--- src/rtl/cpu_pkg.sv ---
// Shared definitions for the 8-bit CPU control path:
// opcodes, sequencer states and instruction field positions.
package cpu_pkg;

    typedef enum logic [2:0] {
        ST_BOOT,
        ST_FETCH,
        ST_DECODE,
        ST_IMM,
        ST_HALT
    } state_e;

    localparam logic [3:0] OP_NOP  = 4'h0;
    localparam logic [3:0] OP_MOV  = 4'h1;
    localparam logic [3:0] OP_ADD  = 4'h2;
    localparam logic [3:0] OP_SUB  = 4'h3;
    localparam logic [3:0] OP_AND  = 4'h4;
    localparam logic [3:0] OP_OR   = 4'h5;
    localparam logic [3:0] OP_XOR  = 4'h6;
    localparam logic [3:0] OP_NOT  = 4'h7;
    localparam logic [3:0] OP_SHL  = 4'h8;
    localparam logic [3:0] OP_SHR  = 4'h9;
    localparam logic [3:0] OP_LDI  = 4'hA;
    localparam logic [3:0] OP_JZ   = 4'hB;
    localparam logic [3:0] OP_JMP  = 4'hC;
    localparam logic [3:0] OP_HALT = 4'hF;

    localparam int OPC_HI = 7;
    localparam int OPC_LO = 4;
    localparam int RD_HI  = 3;
    localparam int RD_LO  = 2;
    localparam int RS_HI  = 1;
    localparam int RS_LO  = 0;

    function automatic logic is_alu_op(input logic [3:0] op);
        return (op >= OP_MOV) && (op <= OP_SHR);
    endfunction

endpackage

--- src/rtl/alu8.sv ---
// Combinational 8-bit ALU; carry is the ADD carry-out, SUB borrow,
// or the bit shifted out, and zero flags an all-zero result.
module alu8
    import cpu_pkg::*;
(
    input  logic [7:0] a,
    input  logic [7:0] b,
    input  logic [3:0] op,
    output logic [7:0] result,
    output logic       carry,
    output logic       zero
);

    logic [8:0] wide;

    always_comb begin
        wide = '0;
        case (op)
            OP_MOV:  wide = {1'b0, b};
            OP_ADD:  wide = {1'b0, a} + {1'b0, b};
            OP_SUB:  wide = {1'b0, a} - {1'b0, b};
            OP_AND:  wide = {1'b0, a & b};
            OP_OR:   wide = {1'b0, a | b};
            OP_XOR:  wide = {1'b0, a ^ b};
            OP_NOT:  wide = {1'b0, ~b};
            OP_SHL:  wide = {a, 1'b0};
            OP_SHR:  wide = {a[0], 1'b0, a[7:1]};
            default: wide = '0;
        endcase
    end

    assign result = wide[7:0];
    assign carry  = wide[8];
    assign zero   = (wide[7:0] == 8'h00);

endmodule

--- src/rtl/control_unit.sv ---
// Multi-cycle fetch/decode/execute sequencer driving the register
// file; fetches bytes over a req/ready handshake.
module control_unit
    import cpu_pkg::*;
#(
    parameter int                ADDR_W   = 8,
    parameter logic [ADDR_W-1:0] RESET_PC = '0
) (
    input  logic              clk,
    input  logic              reset,
    output logic              mem_req,
    output logic [ADDR_W-1:0] mem_addr,
    input  logic              mem_ready,
    input  logic [7:0]        mem_rdata,
    output logic              write_enable,
    output logic [1:0]        src1,
    output logic [1:0]        src2,
    output logic [1:0]        dest_reg,
    output logic [7:0]        write_data,
    input  logic [7:0]        src1_data,
    input  logic [7:0]        src2_data,
    output logic [ADDR_W-1:0] pc,
    output logic              flag_z,
    output logic              flag_c,
    output logic              halted
);

    state_e            state_q, state_d;
    logic [ADDR_W-1:0] pc_q, pc_d;
    logic [7:0]        ir_q, ir_d;
    logic              z_q, z_d;
    logic              c_q, c_d;

    logic [3:0] opc;
    logic [1:0] rd;
    logic [1:0] rs;
    logic [7:0] alu_res;
    logic       alu_c;
    logic       alu_z;

    assign opc = ir_q[OPC_HI:OPC_LO];
    assign rd  = ir_q[RD_HI:RD_LO];
    assign rs  = ir_q[RS_HI:RS_LO];

    alu8 u_alu (
        .a      (src1_data),
        .b      (src2_data),
        .op     (opc),
        .result (alu_res),
        .carry  (alu_c),
        .zero   (alu_z)
    );

    always_ff @(posedge clk or negedge reset) begin
        if (!reset) begin
            state_q <= ST_BOOT;
            pc_q    <= RESET_PC;
            ir_q    <= '0;
            z_q     <= 1'b0;
            c_q     <= 1'b0;
        end else begin
            state_q <= state_d;
            pc_q    <= pc_d;
            ir_q    <= ir_d;
            z_q     <= z_d;
            c_q     <= c_d;
        end
    end

    always_comb begin
        state_d      = state_q;
        pc_d         = pc_q;
        ir_d         = ir_q;
        z_d          = z_q;
        c_d          = c_q;
        mem_req      = 1'b0;
        mem_addr     = '0;
        write_enable = 1'b0;
        src1         = '0;
        src2         = '0;
        dest_reg     = '0;
        write_data   = '0;
        halted       = 1'b0;
        unique case (state_q)
            ST_BOOT: state_d = ST_FETCH;
            ST_FETCH: begin
                mem_req  = 1'b1;
                mem_addr = pc_q;
                if (mem_ready) begin
                    ir_d    = mem_rdata;
                    pc_d    = pc_q + ADDR_W'(1);
                    state_d = ST_DECODE;
                end
            end
            ST_DECODE: begin
                src1    = rd;
                src2    = rs;
                state_d = ST_FETCH;
                if (is_alu_op(opc)) begin
                    write_enable = 1'b1;
                    dest_reg     = rd;
                    write_data   = alu_res;
                    if (opc != OP_MOV) begin
                        z_d = alu_z;
                        c_d = alu_c;
                    end
                end else if (opc == OP_LDI || opc == OP_JZ
                             || opc == OP_JMP) begin
                    state_d = ST_IMM;
                end else if (opc == OP_HALT) begin
                    state_d = ST_HALT;
                end
            end
            ST_IMM: begin
                mem_req  = 1'b1;
                mem_addr = pc_q;
                if (mem_ready) begin
                    pc_d    = pc_q + ADDR_W'(1);
                    state_d = ST_FETCH;
                    if (opc == OP_LDI) begin
                        write_enable = 1'b1;
                        dest_reg     = rd;
                        write_data   = mem_rdata;
                    end else if (opc == OP_JMP
                                 || (opc == OP_JZ && z_q)) begin
                        pc_d = ADDR_W'(mem_rdata);
                    end
                end
            end
            ST_HALT: halted = 1'b1;
            default: state_d = ST_BOOT;
        endcase
    end

    assign pc     = pc_q;
    assign flag_z = z_q;
    assign flag_c = c_q;

endmodule

--- config.mk ---
export PLATFORM = asap7
export DESIGN_NAME = control_unit
export DESIGN_NICKNAME = d
export VERILOG_FILES = /design/src/rtl/cpu_pkg.sv /design/src/rtl/alu8.sv /design/src/rtl/control_unit.sv
export SDC_FILE = /design/constraint.sdc
export NUM_CORES = 1
export LEC_CHECK = 0
export BUFFER_PORTS_ARGS = -buffer_cell BUFx2_ASAP7_75t_R
export CAP_MARGIN = 20
export CORE_UTILIZATION = 35
export CORNER = BC
export DETAILED_ROUTE_END_ITERATION = 10
export HOLD_SLACK_MARGIN = 10.0
export PLACE_DENSITY = 0.55
export SKIP_CTS_REPAIR_TIMING = 1
export SLEW_MARGIN = 20
export SYNTH_ARGS = -nofsm -noshare
export SYNTH_HDL_FRONTEND = slang
export SYNTH_HIERARCHICAL = 1
export SYNTH_MINIMUM_KEEP_SIZE = 0
export SYNTH_SLANG_ARGS = --single-unit
export TNS_END_PERCENT = 1
--- constraint.sdc ---
# times in ps, capacitances in fF
create_clock -name clk -period 1052 [get_ports clk]
set_clock_uncertainty 10 [all_clocks]
set_input_delay 157.8 -clock clk [delete_from_list [all_inputs] [get_ports clk]]
set_output_delay 157.8 -clock clk [all_outputs]
set_load 3 [all_outputs]
==> results.py, run 1 <==
metrics = {
    "cts": {
        "cts_tree": "done",
        "cts_buffers": 3,
        "clkTransAtPathRegs_ps": 17,
        "cts_max_level": 1,
        "cts_buffer_depth": 2,
        "cts-root-buf": "BUFx4",
        "cts_sinks": 21,
        "clk_latency_ps": 39,
    },
    "routing": {
        "wl_per_cell_um": 2.10,
        "first_pass_iters": 3,
        "ant_nets": 0,
        "vias": 3674,
        "routed-wl-m3_um": 507,
        "drt_wl_total_mm": 1.06,
        "drc_errors": 0,
        "m2_length_um": 438,
        "drt_iter0_markers": 78,
        "viasPerCell": 7.30,
        "m4_length_um": 78,
    },
    "floorplanning": {
        "chipHeight_um": 12.9,
        "die_w_um": 12.9,
        "core_um2": 117,
        "boundaryPins": 62,
        "num_rows": 40,
        "fp.dieArea_um2": 166,
        "initial_core_util": 0.354,
    },
    "final_layout": {
        "syn2layout_area_growth_pct": 14.6,
        "final_cell_mix": "62 x BUFx2, 38 x INVx1, 37 x AO21x1",
        "drive_above_1_share": 0.357,
        "layout_commonest_cell": "BUFx2",
        "fin_util": 0.405,
        "n_antenna_cell": 0,
        "nets": 453,
    },
    "hold_path": {
        "hp-class": "reg2reg",
        "min_from": "ir_q[0]",
    },
    "logic_synthesis": {
        "yosys_register_bits": 21,
        "async_reset_ff_frac": 1.00,
        "ys_types": 43,
        "synthCells": 360,
        "yosysTopAreaCellShare": 0.192,
        "synthTopCellsByArea": "DFFASRHQNx1 19%, AO21x1 7.8%, AND3x1 5.5%, OR3x1 5.1%, OA21x2 4.7%",
        "synth_area_leader_cell": "DFFASRHQNx1",
        "postSynthAreaPerCell_um2": 0.115,
        "syn-cell-area_um2": 41.5,
        "yosys_warnings": 33,
        "synthFlopType": "DFFASRHQNx1",
        "ys_seq_area_frac": 0.192,
    },
    "timing": {
        "slew_headroom": 0.623,
        "layout_setup_ws_ps": 417,
        "worstMarginPinSlew_ps": 121,
        "final_min_period_over_clock_period": 0.603,
        "hold_violations": 0,
        "final-setup-viol-count": 0,
        "slew_viol_final": 0,
        "rsz0062_at_grt": "no",
        "layout_min_cycle_time_ps": 635,
        "fmax_mhz": 1580,
        "tns_ps": 0,
    },
    "pwr": {
        "clockPowerShare": 0.055,
        "comb_power_share": 0.760,
        "power_mw": 0.315,
        "p_leak_nw": 28.3,
        "p_switching_mw": 0.154,
        "internal_power_mw": 0.161,
        "p_per_area_nw_per_um2": 6630,
        "vdd_ir_drop_max_v": 0.00217,
        "seq_power_share": 0.185,
        "p_sw_frac": 0.488,
    },
    "global_route": {
        "grt_overflow": 0,
        "grt_max_degree": 22,
        "grt_pass1_vias": 3405,
        "grt_pass1_wl_mm": 1.69,
        "grt.total_usage": 0.0771,
    },
    "worst_setup_path": {
        "crit_path_max_fanout": 8,
        "end_kind": "output port",
        "startpoint_type": "primary input",
        "r2r-start": "ir_q[5]",
        "crit_start": "src2_data[0]",
        "worstPathArrival_ps": 467,
        "critical_path_class": "in2out",
        "critPathRequiredTime_ps": 884,
    },
    "placed_design": {
        "post-place-ws_ps": 418,
        "place_congestion": 0.550,
        "port_buffers": 61,
        "dp_hpwl_um": 817,
    },
    "flow_run": {
        "maxCapViolCount": 0,
    },
    "outcome": {
        "outcome": "finished, final reports clean",
    },
}
routing by layer:
metal | share of wire | GRT usage | vias up
M1 | - | - | 1383
M2 | 0.41 | 0.186 | 2048
M3 | 0.48 | 0.159 | 198
M4 | 0.074 | 0.0169 | 45
M5 | 0.029 | 0.0105 | 0
M6 | 0 | 0 | 0
M7 | 0 | 0 | -
power by group through the flow:
| stage | clock [mW] | combinational [mW] | sequential, mW |
|---|---|---|---|
| finish | 0.0173 | 0.239 | 0.0584 |
| global route | 0.0186 | 0.250 | 0.0597 |
| CTS | 0.0178 | 0.239 | 0.0584 |
| detailed placement | 0 | 0.238 | 0.0591 |
| global placement | 0 | 0.238 | 0.0590 |
| floorplan | 0 | 0.211 | 0.0571 |
final cells by class:
class | count | area [µm²]
Sequential cell | 21 | 7.96
Tap cell | 80 | 2.33
Fill cell | 657 | 69.7
Timing Repair Buffer | 61 | 4.45
Multi-Input combinational cell | 276 | 29.7
Inverter | 40 | 1.78
Tie cell | 21 | 0.919
Clock buffer | 4 | 0.379
cell usage after synthesis, drive strengths merged (10+ instances only):
cell	count
AND2	11
OR2	12
DFFASRHQN	21
XNOR2	15
BUF	22
AO22	13
AND3	27
OA21	19
INV	40
AO32	10
NAND2	20
AO21	37
NOR2	22
OAI21	11
OA211	14
OR3	24
sequential cells by signal, summed over array words and instances (netlist names):
signal / count
flag_z: 1
flag_c: 1
state_q: 3
ir_q: 8
pc: 8
stage by stage:
step           instances  area (µm²)  hold WS (ps)
2_1_floorplan        380        42.4          42.4
3_3_place_gp         499        47.2          44.4
3_5_place_dp         499        47.2          44.7
4_1_cts              503        47.5          45.3
5_1_grt              503        47.5          47.5
6_report             503        47.5          45.7
cells by family after synthesis:
group,Yosys count,synth area share
compound gates,120,0.323
xor+xnor,18,0.0710
simple gates,130,0.294
flops,21,0.192
other cells,1,0.00105
buf+inv,62,0.0907
fa+ha+maj,8,0.0288
final timing paths:
path / to / slack, ps / depth (start not counted)
min: ir_q[0] / 46 / 2
min reg2reg: ir_q[0] / 46 / 2
max reg2reg: flag_z / 613 / 15
max: write_data[7] / 417 / 15
min in group asynchronous: state_q[0] / 115 / 1
max in group asynchronous: ir_q[2] / 901 / 1
worst max-delay path, stage by stage:
cell,delay [ps]
BUFx2,19
INVx1,18
AO21x1,16
XNOR2x2,27
FAx1,31
INVx1,15
FAx1,27
MAJx2,27
MAJx2,21
MAJx2,19
MAJx2,17
XOR2x2,25
OAI21x1,7
AO22x1,20
BUFx2,17
Power figures use the tool's default switching activity.
==> run 2, diff against run 1 <==
ABC_AREA = 1   (was default)
clock period = 600 ps   (was 1052 ps; I/O delays follow)
==> run 2 against run 1 <==
Clock-buffer cell count stayed put. Cell count up 17%. Total power is 60% lower. Critical endpoint unchanged. Register-to-register slack got worse by 420 ps. Via count grew 3.9%. Non-clock buffer count unchanged. Hold slack got worse by 7.0 ps. Routed wire length grew 2.7%.
==> results.py, run 2 <==
metrics = {
    "logic_synthesis": {
        "syn-cell-area_um2": 47.9,
        "yosys_register_bits": 21,
        "synthCells": 435,
        "async_reset_ff_frac": 1.00,
        "synthTopCellsByArea": "DFFASRHQNx1 17%, OAI21x1 10%, AOI21x1 8.5%, NOR2x1 8.4%, NAND2x1 6.8%",
        "synth_comb_area_leader": "compound AO/OA/AOI/OAI gates",
        "synth_area_leader_cell": "DFFASRHQNx1",
        "postSynthAreaPerCell_um2": 0.110,
        "yosys_warnings": 33,
        "yosys-top-cells-count": "73 x INVx1, 46 x NOR2x1, 41 x OAI21x1, 37 x NAND2x1, 35 x AOI21x1",
        "ys_seq_area_frac": 0.166,
        "synthAdderAreaFrac": 0.0113,
        "yosysTopAreaCellShare": 0.166,
        "synthFlopType": "DFFASRHQNx1",
        "yosys.area_share.simple": 0.305,
        "ys_types": 39,
        "synth_compound_area_frac": 0.350,
        "synth_xor_area_frac": 0.0475,
        "yosysMostFrequentCell": "INVx1",
    },
    "final_layout": {
        "layout_commonest_cell": "INVx1",
        "stdcell_count": 587,
        "final_cell_mix": "73 x INVx1, 61 x BUFx2, 46 x NOR2x1",
        "n_antenna_cell": 0,
        "multiInputGateArea_um2": 34.2,
        "fin_util": 0.401,
        "nets": 531,
        "regArea_um2": 7.96,
        "drive_above_1_share": 0.253,
        "nFillCells": 712,
        "syn2layout_area_growth_pct": 13.6,
    },
    "routing": {
        "drt_wl_total_mm": 1.08,
        "first_pass_iters": 3,
        "ant_nets": 0,
        "wl_per_cell_um": 1.85,
        "drc_errors": 0,
        "viasPerCell": 6.50,
        "vias": 3816,
        "drt_iter0_markers": 51,
    },
    "pwr": {
        "power_mw": 0.125,
        "p_switching_mw": 0.0456,
        "p_per_area_nw_per_um2": 2300,
        "p_leak_nw": 35.3,
        "comb_power_share": 0.347,
        "p_sw_frac": 0.365,
        "clockPowerShare": 0.326,
        "vdd_ir_drop_max_v": 0.000760,
        "seq_power_share": 0.327,
        "internal_power_mw": 0.0794,
    },
    "timing": {
        "tns_ps": 0,
        "worstMarginPinSlew_ps": 105,
        "fmax_mhz": 1940,
        "slew_headroom": 0.672,
        "slew_viol_final": 0,
        "layout_min_cycle_time_ps": 516,
        "final_min_period_over_clock_period": 0.859,
        "layout_setup_ws_ps": 84.4,
        "rsz0062_at_grt": "no",
        "final-setup-viol-count": 0,
        "hold_violations": 0,
    },
    "cts": {
        "cts_buffers": 3,
        "cts_tree": "done",
        "cts_buffer_depth": 2,
        "cts_max_level": 1,
        "clk_latency_ps": 39,
        "clkTransAtPathRegs_ps": 18,
        "cts_sinks": 21,
        "cts-root-buf": "BUFx4",
    },
    "floorplanning": {
        "initial_core_util": 0.353,
        "fp.dieArea_um2": 187,
        "core_um2": 135,
        "boundaryPins": 62,
        "chipHeight_um": 13.7,
        "num_rows": 43,
        "die_w_um": 13.7,
    },
    "worst_setup_path": {
        "critPathRequiredTime_ps": 500,
        "r2r-start": "ir_q[5]",
        "worstPathArrival_ps": 416,
        "critical_path_class": "reg2out",
        "crit_path_max_fanout": 10,
        "reg2reg_setup_slack_ps": 189,
        "worst-r2r-cell-count": 19,
        "reg2reg_to": "flag_z",
        "startpoint_type": "flop",
        "end_kind": "output port",
    },
    "global_route": {
        "grt_pass1_vias": 3694,
        "grt.total_usage": 0.0710,
        "grt_pass1_wl_mm": 1.79,
        "grt_max_degree": 22,
        "grt_overflow": 0,
    },
    "placed_design": {
        "place_congestion": 0.543,
        "post-place-ws_ps": 131,
        "dp_hpwl_um": 924,
        "port_buffers": 61,
        "place_inst": 583,
    },
    "flow_run": {
        "maxCapViolCount": 0,
    },
    "hold_path": {
        "hold_end": "flag_c",
        "hold_path_depth": 2,
        "hp-class": "reg2reg",
        "min_from": "flag_c",
    },
    "outcome": {
        "outcome": "finished, final reports clean",
    },
}
[run 2: power by group through the flow]
stage	clock network (mW)	registers [mW]	logic [mW]
2_1_floorplan	0	0.0422	0.0341
3_3_place_gp	0	0.0422	0.0434
3_5_place_dp	0	0.0422	0.0434
4_1_cts	0.0420	0.0409	0.0435
5_1_grt	0.0433	0.0408	0.0456
6_report	0.0408	0.0409	0.0434
[run 2: routing by layer]
metal / track usage / part of all wire / routed length [µm] / vias up
M7: 0 / 0 / 0 / -
M4: 0.00937 / 0.061 / 66 / 29
M3: 0.154 / 0.52 / 563 / 182
M1: - / - / - / 1524
M5: 0.0163 / 0.026 / 28 / 0
M2: 0.161 / 0.39 / 426 / 2081
M6: 0 / 0 / 0 / 0
[run 2: worst max path at each step]
stage / start / endpoint / cells after the start
after floorplan: ir_q[6] / write_data[7] / 16
after global placement: ir_q[5] / write_data[7] / 17
final: ir_q[5] / write_data[7] / 17
after CTS: ir_q[5] / write_data[7] / 17
after detailed placement: ir_q[5] / write_data[7] / 17
after global routing: ir_q[5] / write_data[7] / 17
[run 2: critical path, cell delays in order, from the launching register on]
cell,delay (ps)
DFFASRHQNx1,59
INVx1,35
AND2x4,31
NAND2x2,23
NAND2x1,11
XOR2x2,23
FAx1,26
INVx1,14
FAx1,26
INVx1,15
AOI21x1,13
OAI21x1,14
OAI21x1,15
AND2x2,17
OAI21x1,9
INVx1,9
OAI22x1,8
BUFx2,22
[run 2: cell type report]
type	instances	share of cell area
multi-input cells	311	0.629
flip-flops and latches	21	0.146
repair buffers	61	0.0818
inverters	83	0.0700
well taps	86	0.0461
tie cells	21	0.0169
clock buffers	4	0.00992
[run 2: kinds of logic (layout without fill, tap and decap cells)]
| group | Yosys count | after routing |
|---|---|---|
| buffers and inverters | 102 | 148 |
| AOI/OAI and AO/OA | 145 | 145 |
| xor gates and xnor gates | 14 | 14 |
| adders and majority gates | 3 | 3 |
| and+or+nand+nor | 149 | 149 |
| other | 1 | 21 |
| DFF | 21 | 21 |
[run 2: stage by stage]
stage          area, µm²  hold WS, ps
3_5_place_dp        53.8         38.8
6_report            54.4         38.7
2_1_floorplan       48.7         38.8
5_1_grt             54.4         40.7
3_3_place_gp        53.8         38.6
4_1_cts             54.4         38.9
